### src/rtl/irq_controller.sv
// irq_controller: machine timer, edge-latched external lines and a held single-request arbiter
module irq_controller #(
  parameter int N_EXT = 4,
  parameter int PRESCALE = 1
) (
  input  logic             clk,
  input  logic             rst,
  input  logic [N_EXT-1:0] ext_irq,
  input  logic             irq_ack,
  input  logic             bus_we,
  input  logic             bus_re,
  input  logic [3:0]       bus_addr,
  input  logic [31:0]      bus_wdata,
  output logic [31:0]      bus_rdata,
  output logic             interrupt,
  output logic [31:0]      intr_cause
);
  localparam int W = N_EXT + 1;
  typedef enum logic [1:0] {IDLE, REQ, GAP} state_t;
  state_t state, state_n;
  logic [31:0] pre, mtime, mtimecmp, rd;
  logic [W-1:0] en, pend, act, set, clr;
  logic [N_EXT-1:0] s1, s2, prev;
  logic [1:0] primed;
  logic [3:0] win, gnt;
  logic tcmp, tcmp_q, wrap, any, wr_time, wr_cmp, wr_en, wr_pend, unused_addr;
  assign unused_addr = ^bus_addr[1:0];
  assign wr_time = bus_we && bus_addr[3:2] == 2'd0;
  assign wr_cmp = bus_we && bus_addr[3:2] == 2'd1;
  assign wr_en = bus_we && bus_addr[3:2] == 2'd2;
  assign wr_pend = bus_we && bus_addr[3:2] == 2'd3;
  assign wrap = pre == 32'(PRESCALE - 1);
  assign tcmp = mtime >= mtimecmp;
  assign act = pend & en;
  assign any = |act;
  assign interrupt = state == REQ;
  // prev starts high and is frozen until the synchronizers hold real samples, so a line held through reset is not an edge
  assign set = {s2 & ~prev & {N_EXT{primed[1]}}, tcmp & ~tcmp_q};
  assign clr = (wr_pend ? bus_wdata[W-1:0] : '0)
             | ((state == REQ && irq_ack) ? (W'(1) << gnt) : '0)
             | {{N_EXT{1'b0}}, wr_cmp};
  assign rd = bus_addr[3:2] == 2'd0 ? mtime :
              bus_addr[3:2] == 2'd1 ? mtimecmp :
              bus_addr[3:2] == 2'd2 ? 32'(en) : 32'(pend);
  // bit 0 (timer) is the fallback; lower external indices override higher ones
  always_comb begin
    win = 4'd0;
    for (int i = W - 1; i >= 1; i--) if (act[i]) win = 4'(i);
  end
  always_comb begin
    state_n = state == IDLE ? (any ? REQ : IDLE) :
              state == REQ ? (irq_ack ? GAP : REQ) : IDLE;
  end
  always_ff @(posedge clk) begin
    if (rst) begin
      state <= IDLE;
      pre <= '0;
      mtime <= '0;
      mtimecmp <= '1;
      en <= '0;
      pend <= '0;
      tcmp_q <= 1'b0;
      s1 <= '0;
      s2 <= '0;
      prev <= '1;
      primed <= '0;
      gnt <= '0;
      intr_cause <= '0;
      bus_rdata <= '0;
    end else begin
      state <= state_n;
      pre <= (wr_time || wrap) ? '0 : pre + 32'd1;
      mtime <= wr_time ? bus_wdata : wrap ? mtime + 32'd1 : mtime;
      mtimecmp <= wr_cmp ? bus_wdata : mtimecmp;
      en <= wr_en ? bus_wdata[W-1:0] : en;
      pend <= (pend & ~clr) | set;
      tcmp_q <= tcmp && !wr_cmp;
      s1 <= ext_irq;
      s2 <= s1;
      primed <= {primed[0], 1'b1};
      prev <= primed[1] ? s2 : prev;
      if (state == IDLE && any) begin
        gnt <= win;
        intr_cause <= win == 4'd0 ? 32'h8000_0007 : 32'h8000_000F + 32'(win);
      end
      if (bus_re) bus_rdata <= rd;
    end
  end
endmodule

### config.mk
export PLATFORM = asap7
export DESIGN_NAME = irq_controller
export DESIGN_NICKNAME = d
export VERILOG_FILES = /design/src/rtl/irq_controller.sv
export SDC_FILE = /design/constraint.sdc
export NUM_CORES = 1
export LEC_CHECK = 0
export BUFFER_PORTS_ARGS = -buffer_cell BUFx4_ASAP7_75t_R
export CAP_MARGIN = 20
export CELL_PAD_IN_SITES_DETAIL_PLACEMENT = 0
export CELL_PAD_IN_SITES_GLOBAL_PLACEMENT = 1
export CORE_ASPECT_RATIO = 0.8
export CORE_MARGIN = 1.2
export CORE_UTILIZATION = 47
export CORNER = BC
export CTS_CLUSTER_DIAMETER = 25
export DETAILED_ROUTE_END_ITERATION = 8
export PLACE_DENSITY_LB_ADDON = 0.1
export SETUP_SLACK_MARGIN = 15.0
export SYNTH_ARGS = -nofsm -noshare
export SYNTH_HDL_FRONTEND = slang
export SYNTH_SLANG_ARGS = --single-unit
### constraint.sdc
# times in ps, capacitances in fF
create_clock -name clk -period 370 [get_ports clk]
set_input_delay 74 -clock clk [delete_from_list [all_inputs] [get_ports clk]]
set_output_delay 74 -clock clk [all_outputs]
set_load 1 [all_outputs]
==> impl_metrics.tcl, run 1 <==
set metrics [dict create \
    routed_via_density 7.609 \
    grt_usage_pct 9.214 \
    ctsResizeCount 0 \
    tns_ps 0 \
    worstMarginPinSlew_ps 164.5 \
    totalWireLength_um 2698 \
    route.detailed.wl_per_inst_um 2.296 \
    min_period_ps 315.6 \
    worst_hold_path.num_cells 2 \
    vias 8940 \
    final-setup-viol-count 0 \
    die_w_um 20.76 \
    reg2reg_to "pre[31]" \
    clk-insertion-delay-late_ps 63 \
    post_cts.repair.setup_buffers 0 \
    slew_violations 0 \
    setup_ws_ps 54.36 \
    worstPathRequired_ps 424 \
    final_net_count 1102 \
    synth_common_cells "163 x DFFHQNx1, 107 x NAND2x1, 90 x BUFx2, 89 x INVx1, 76 x OR3x1" \
    hp-start "ext_irq[2]" \
    outcome "finished, final reports clean" \
    syn_area_sq_um 126.7 \
    design.core.area_sq_um 262.0 \
    worstHoldPathType "in2reg" \
    postSynthCellCount 1013 \
    rsz0062_at_grt "no" \
    async_reset_ff_share_pct 0 \
    final_cells 1175 \
    ios 110 \
    rows 53 \
    slew_headroom_pct 48.58 \
    cts_num_sinks 163 \
    die_h_um 17.09 \
    finClkSkew_ps 4.593 \
    portBuffers 80 \
    finalHoldViolCount 0 \
    worst_setup_path_start_kind "flip-flop" \
    reg2regPathDepth 7 \
    reg2reg_from "pre[0]" \
    drt_pass1_iterations 4 \
    clk_pin_slew_worst_paths_ps 13 \
    dp.cells 1144 \
    synth_ff_type "DFFHQNx1" \
    grt.overflow.total 0 \
    p_leak_nw 92.63 \
    antenna_cells 0 \
    cts_root_buf "BUFx4" \
    crit_path_end_kind "flip-flop" \
    drc_errors 0 \
    pre_cts_slack_ps 51.42 \
    reg2reg_slack_ps 54 \
    cts_max_level 4 \
    power_density_nw_per_um2 11450 \
    start_util_pct 48.38 \
    ys_seq_area_share_pct 37.51 \
    synth_most_common_cell "DFFHQNx1" \
    die_area_sq_um 354.7 \
    grt_pass1_wl_um 4165 \
    tritoncts "done" \
    hold_buffers 0 \
    crit_arrival_ps 369 \
    whs_endpoint "s1[2]" \
    area_growth_syn_to_layout_pct 9.929 \
    fin_crit_sh_pct 85.31 \
    maxCapViolCount 0 \
    post-dp-hpwl_um 1827 \
    synth.distinct_cells 38 \
    drive_gt1_share_pct 35.27 \
    ir_drop_uv 4453 \
    crit_path_max_fanout 7 \
    yosys.area.top_type_share_pct 37.51 \
    cts_buffer_depth 2 \
    ys_seq_elements 163 \
    drt-initial-drc-count 213 \
    n_fill_cell 1429 \
    drtAntennaViolNets 0 \
    grt_start_max_net_pins 84 \
    routabilityCongestion 0.5485 \
    cts_inserted_buffers 17 \
    criticalPathCategory "reg2reg" \
    grt_pass1_vias 8134 \
    yosys_warnings 1 \
    fmax_mhz 3168 \
    syn_area_per_cell_sq_um 0.1251 \
    synth_top_cell_by_area "DFFHQNx1" \
    synth_area_leaders "DFFHQNx1 38%, NAND2x1 7.4%, OA21x2 5.7%" \
]
==> placed cells by master (no fill, tap or decap), drive strengths merged, types with 18 or more instances in the layout <==
master / n
XNOR2: 34
AND2: 46
NAND2: 107
OA211: 61
DFFHQN: 163
OR3: 80
OA21: 71
AND4: 18
OR2: 19
TIELO: 27
NOR2: 21
AO21: 63
AND3: 51
INV: 93
BUF: 117
==> through the flow <==
stage | utilization [%] | cell area [sq um] | hold slack, ps | total power [mW]
floorplan | - | 127.9 | 32.84 | 0.8739
global placement | 50.89 | 133.3 | 32.94 | 0.9141
detailed placement | 50.89 | 133.3 | 33.07 | 0.9142
CTS | 53.18 | 139.3 | 24.91 | 1.601
global route | 53.18 | 139.3 | 23.89 | 1.629
finish | 53.18 | 139.3 | 27.35 | 1.595
==> logic make-up (layout without fill, tap and decap cells) <==
| group | Yosys count | in the layout | share of synthesized area (%) |
|---|---|---|---|
| AND/OR/NAND/NOR | 372 | 372 | 26.74 |
| AO/OA/AOI/OAI | 249 | 249 | 21.40 |
| flip-flops | 163 | 163 | 37.51 |
| other | 1 | 27 | 0.03451 |
| XOR/XNOR | 43 | 43 | 5.442 |
| adder cells (fa/ha/maj) | 5 | 5 | 0.5177 |
| buffers and inverters | 180 | 210 | 8.364 |
==> worst max path at each step <==
stage                       from       to  slack, ps  depth (start not counted)
after global placement    pre[0]  pre[31]         53                          7
final                     pre[0]  pre[31]         54                          7
after global routing      pre[0]  pre[31]         48                          7
after floorplan           pre[1]  pre[31]         68                          7
after CTS                 pre[0]  pre[31]         56                          7
after detailed placement  pre[0]  pre[31]         51                          7
==> worst max-delay path, stage by stage, from the launching register on <==
cell	delay [ps]
DFFHQNx1	53
OR5x1	45
OR5x1	46
OR5x1	47
OR3x2	35
OR5x1	38
XOR2x2	26
AND2x2	14
==> power by group <==
group / total [mW] / switching (mW) / internal, mW
clock: 0.702 / 0.263 / 0.438
sequential: 0.713 / 0.0213 / 0.692
combinational: 0.181 / 0.0840 / 0.0966
==> state kept, by name, indices dropped and copies added (netlist names) <==
name        cells
bus_rdata      32
mtime          32
mtimecmp       32
pre            32
en              5
intr_cause      5
pend            5
prev            4
s1              4
s2              4
gnt             3
primed          2
state           2
tcmp_q          1
==> layer usage <==
metal  vias up  track usage, %  part of all wire (%)  routed length [um]
M4          65           2.678                   8.0                 217
M6           0               0                     0                   0
M1        3532               -                     -                   -
M2        4947           23.41                    45                1208
M5           0           1.911                   2.4                  64
M7           -               0                     0                   0
M3         396           16.97                    45                1208
==> final cells by class <==
cell class	instances	area [sq um]	share of cell area, %
clock buffer	27	5.715	4.103
timing repair buffer	90	9.040	6.489
sequential	163	47.53	34.12
tap	106	3.091	2.219
multi-input combinational	669	68.56	49.21
clock inverter	4	0.2916	0.2093
inverter	89	3.907	2.805
tie	27	1.181	0.8477
(Power assumes the default switching activity.)
==> run 2: changes to the inputs <==
--- a/config.mk
+++ b/config.mk
@@ -15,7 +15,7 @@
 export CORNER = BC
 export CTS_CLUSTER_DIAMETER = 25
 export DETAILED_ROUTE_END_ITERATION = 8
-export PLACE_DENSITY_LB_ADDON = 0.1
+export PLACE_DENSITY = 0.83
 export SETUP_SLACK_MARGIN = 15.0
 export SYNTH_ARGS = -nofsm -noshare
 export SYNTH_HDL_FRONTEND = slang
==> impl_metrics.tcl, run 2 (synthesized netlist as in run 1, its figures left out) <==
set metrics [dict create \
    outcome "finished, final reports clean" \
    grt_start_max_net_pins 84 \
    rows 53 \
    drt-initial-drc-count 271 \
    drc_errors 0 \
    grt_use_m4_pct 2.362 \
    final_net_count 1101 \
    finalPower_mw 1.638 \
    fin_crit_sh_pct 84.92 \
    cts_root_buf "BUFx4" \
    finClkSkew_ps 4.587 \
    gr-max-usage-layer "M2" \
    die_w_um 20.76 \
    cts_num_sinks 163 \
    portBuffers 80 \
    totalWireLength_um 2621 \
    die_area_sq_um 354.7 \
    layout_common_cells "163 x DFFHQNx1, 107 x NAND2x1, 88 x INVx1" \
    die_h_um 17.09 \
    p_leak_nw 93.08 \
    slew_headroom_pct 51.76 \
    crit_path_end_kind "flip-flop" \
    drive_gt1_share_pct 35.27 \
    antenna_cells 0 \
    tns_ps 0 \
    power_density_nw_per_um2 11710 \
    rsz0062_at_grt "no" \
    post-dp-hpwl_um 1765 \
    route.detailed.wl_per_inst_um 2.231 \
    design.core.area_sq_um 262.0 \
    worstMarginPinSlew_ps 154.4 \
    routed_via_density 7.714 \
    grt.overflow.total 0 \
    crit_path_max_fanout 7 \
    fmax_mhz 3182 \
    start_util_pct 48.38 \
    ir_drop_uv 3805 \
    slew_violations 0 \
    stdcell_area_sq_um 139.9 \
    grt_usage_pct 8.922 \
    cts_buffer_depth 2 \
    clk_pin_slew_worst_paths_ps 14 \
    min_period_ps 314.2 \
    finalHoldViolCount 0 \
    post_cts.repair.setup_buffers 0 \
    worstPathRequired_ps 425 \
    crit_arrival_ps 369 \
    cts_max_level 4 \
    grt_use_m3_pct 16.39 \
    reg2reg_slack_ps 56 \
    n_fill_cell 1329 \
    hold_buffers 0 \
    grtUsagem2_pct 22.39 \
    grt_pass1_vias 8100 \
    pre_cts_slack_ps 54.14 \
    drt_pass1_iterations 4 \
    routabilityCongestion 0.5581 \
    criticalPathCategory "reg2reg" \
    drtAntennaViolNets 0 \
    tritoncts "done" \
    worst_setup_path_start_kind "flip-flop" \
    hold_slack_ps 26.18 \
    area_growth_syn_to_layout_pct 10.42 \
    ios 110 \
    maxCapViolCount 0 \
    ctsResizeCount 0 \
    setup_ws_ps 55.78 \
    vias 9064 \
    postPlaceCellArea_sq_um 133.2 \
    cts_inserted_buffers 17 \
    final_common_cell "DFFHQNx1" \
    final-setup-viol-count 0 \
    worstHoldPathType "in2reg" \
    clk-insertion-delay-late_ps 64 \
    grt_pass1_wl_um 4066 \
]
-- run 2: changes by cell type in the layout (fill, tap and decap cells not counted), sizes merged --
cell     before  now
BUF         117  113
CKINVDC       0    1
INV          93   96
-- run 2: path summary, 6_finish.rpt --
kind,start,end,cells after the start
worst max-delay path,pre[0],pre[31],7
worst min-delay path,ext_irq[2],s1[2],2
worst max register to register,pre[0],pre[31],7
worst min register to register,primed[0],primed[1],1
-- run 2: area by class of cell --
class                           count  area, sq um  area share, %
Clock inverter                      8        1.021         0.7293
Inverter                           89        3.907          2.792
Clock buffer                       24        5.701          4.074
Tap cell                          106        3.091          2.209
Multi-Input combinational cell    669        68.56          48.99
Tie cell                           27        1.181         0.8439
Sequential cell                   163        47.53          33.97
Timing Repair Buffer               89        8.952          6.397
-- run 2: stage by stage --
| step | std cells | util (%) |
|---|---|---|
| 2_1_floorplan | 1039 | - |
| 3_3_place_gp | 1143 | 50.85 |
| 3_5_place_dp | 1143 | 50.85 |
| 4_1_cts | 1175 | 53.42 |
| 5_1_grt | 1175 | 53.42 |
| 6_report | 1175 | 53.42 |
-- run 2: critical path: stages (launching register included) --
cell and delay, ps:
DFFHQNx1 53, OR5x1 44, OR5x1 46, OR5x1 47
OR3x2 35, OR5x1 38, XOR2x2 26, AND2x2 14
-- run 2: power breakdown --
group | total (mW) | internal [mW] | leakage, nW | switching (mW)
Combinational | 0.180 | 0.0963 | 61.5 | 0.0837
Sequential | 0.712 | 0.691 | 25.3 | 0.0212
Clock | 0.746 | 0.458 | 6.23 | 0.288
-- run 2: layer usage --
metal  vias up  wire length, um
M1        3531                -
M5           0               87
M3         498             1164
M4          88              251
M2        4947             1117
M6           0                0
M7           -                0
==> run 3: changes to the inputs <==
==> constraint.sdc (replaced) <==
# times in ps, capacitances in fF
create_clock -name clk -period 295 [get_ports clk]
set_input_delay 59 -clock clk [delete_from_list [all_inputs] [get_ports clk]]
set_output_delay 59 -clock clk [all_outputs]
set_load 1 [all_outputs]
==> impl_metrics.tcl, run 3 (synthesized netlist as in run 1, its figures left out) <==
set metrics [dict create \
    clk-insertion-delay-late_ps 66 \
    tns_ps 0 \
    ios 110 \
    cts_buffer_depth 2 \
    clk_pin_slew_worst_paths_ps 14 \
    tritoncts "done" \
    worstMarginPinSlew_ps 136.3 \
    maxCapViolCount 0 \
    drtAntennaViolNets 0 \
    reg2reg_from "pre[1]" \
    grt_start_max_net_pins 84 \
    slowest_delay_ps 44 \
    finalPower_mw 1.996 \
    crit_path_max_fanout 6 \
    worst_hold_path.num_cells 2 \
    drc_errors 0 \
    ir_drop_uv 5576 \
    p_leak_nw 96.65 \
    whs_endpoint "s1[2]" \
    crit_path_frequent_cell "OR5x1" \
    hold_slack_ps 10.85 \
    totalWireLength_um 2642 \
    worstHoldPathType "in2reg" \
    reg2regPathDepth 7 \
    portBuffers 80 \
    final_common_cell "DFFHQNx1" \
    cp_slowest_cell "OR5x1" \
    drt-initial-drc-count 173 \
    critPathTopFamily "simple AND/OR/NAND/NOR gates" \
    grt_pass1_vias 8183 \
    grt_usage_pct 8.967 \
    hp-start "ext_irq[2]" \
    routed_via_density 7.640 \
    criticalPathCategory "reg2reg" \
    die_h_um 17.09 \
    vias 9198 \
    die_area_sq_um 354.7 \
    cts_inserted_buffers 17 \
    grt.overflow.total 0 \
    grt_pass1_wl_um 4076 \
    power_density_nw_per_um2 14020 \
    rsz0062_at_grt "yes" \
    finClkSkew_ps 6.997 \
    cts_max_level 4 \
    final_net_count 1130 \
    die_w_um 20.76 \
    fmax_mhz 3615 \
    start_util_pct 48.38 \
    antenna_cells 0 \
    final-setup-viol-count 0 \
    crit_path_end_kind "flip-flop" \
    drive_gt1_share_pct 36.98 \
    outcome "finished, final reports clean" \
    layout_common_cells "163 x DFFHQNx1, 107 x NAND2x1, 88 x INVx1" \
    min_period_ps 276.6 \
    route.detailed.wl_per_inst_um 2.194 \
    cts_num_sinks 163 \
    cts_root_buf "BUFx4" \
    crit_arrival_ps 333 \
    critical_path.cell_chain "OR5x1 > OR5x1 > OR5x1 > OR3x2 > OR5x1 > XOR2x2 > AND2x2" \
    area_growth_syn_to_layout_pct 12.35 \
    ctsResizeCount 0 \
    worst_setup_path_start_kind "flip-flop" \
    post-dp-hpwl_um 1819 \
    design.core.area_sq_um 262.0 \
    worstPathRequired_ps 352 \
    fin_crit_sh_pct 93.77 \
    reg2reg_to "pre[31]" \
    rows 53 \
    slew_violations 0 \
    crit_buf_inv 0 \
    reg2reg_slack_ps 18 \
    slew_headroom_pct 57.39 \
    finalHoldViolCount 0 \
    routabilityCongestion 0.5553 \
    drt_pass1_iterations 4 \
]
run 3: cell types whose count changed in the layout (fill, tap and decap cells not counted):
cell,previous run,this run
CKINVDCx5p33,1,2
BUFx3,9,34
INVx5,5,3
INVx6,1,2
BUFx12,2,3
INVx3,1,2
BUFx6f,0,4
BUFx24,4,2
run 3: worst max-delay path by stage:
stage               startpoint       to  slack [ps]  depth (start not counted)
finish                  pre[1]  pre[31]          18                          7
global route            pre[1]  pre[31]          12                          7
CTS                     pre[4]  pre[31]          17                          7
detailed placement      pre[4]  pre[31]          14                          7
global placement        pre[4]  pre[31]          15                          7
floorplan               pre[0]  pre[31]          -6                          8
run 3: per-layer routing:
metal / part of all wire (%) / vias up / global-route usage (%) / routed length (um)
M2: 44 / 5018 / 22.56 / 1151
M1: - / 3589 / - / -
M3: 44 / 510 / 16.54 / 1171
M4: 9.1 / 81 / 2.449 / 241
M7: 0 / - / 0 / 0
M6: 0 / 0 / 0 / 0
M5: 3.0 / 0 / 2.249 / 79
run 3: report_power, final:
| part | switching, mW | internal [mW] | total (mW) |
|---|---|---|---|
| registers | 0.0227 | 0.867 | 0.889 |
| logic | 0.110 | 0.125 | 0.235 |
| clock network | 0.361 | 0.510 | 0.872 |
| total | 0.494 | 1.50 | 2.00 |
run 3: layout make-up:
class	count	area, sq um
clock buffers	23	5.059
well taps	106	3.091
inverters	89	3.907
clock inverters	9	1.327
flip-flops and latches	163	47.53
fillers	1384	119.6
multi-input cells	669	68.56
tie cells	27	1.181
repair buffers	118	11.72
run 3: what timing repair did:
item	CTS	global route
hold buffers	0	0
endpoints found under the setup margin	0	2
setup buffers	0	3
endpoints found under the hold margin	0	0
run 3: metrics by stage:
stage	cells	setup slack (ps)	instance area, sq um	util (%)
6_report	1204	18.39	142.4	54.35
5_1_grt	1204	12.34	142.4	54.35
4_1_cts	1201	17.49	142.1	54.25
3_5_place_dp	1169	14.02	135.7	51.81
3_3_place_gp	1169	15.27	135.7	51.81
2_1_floorplan	1039	-5.901	127.9	-
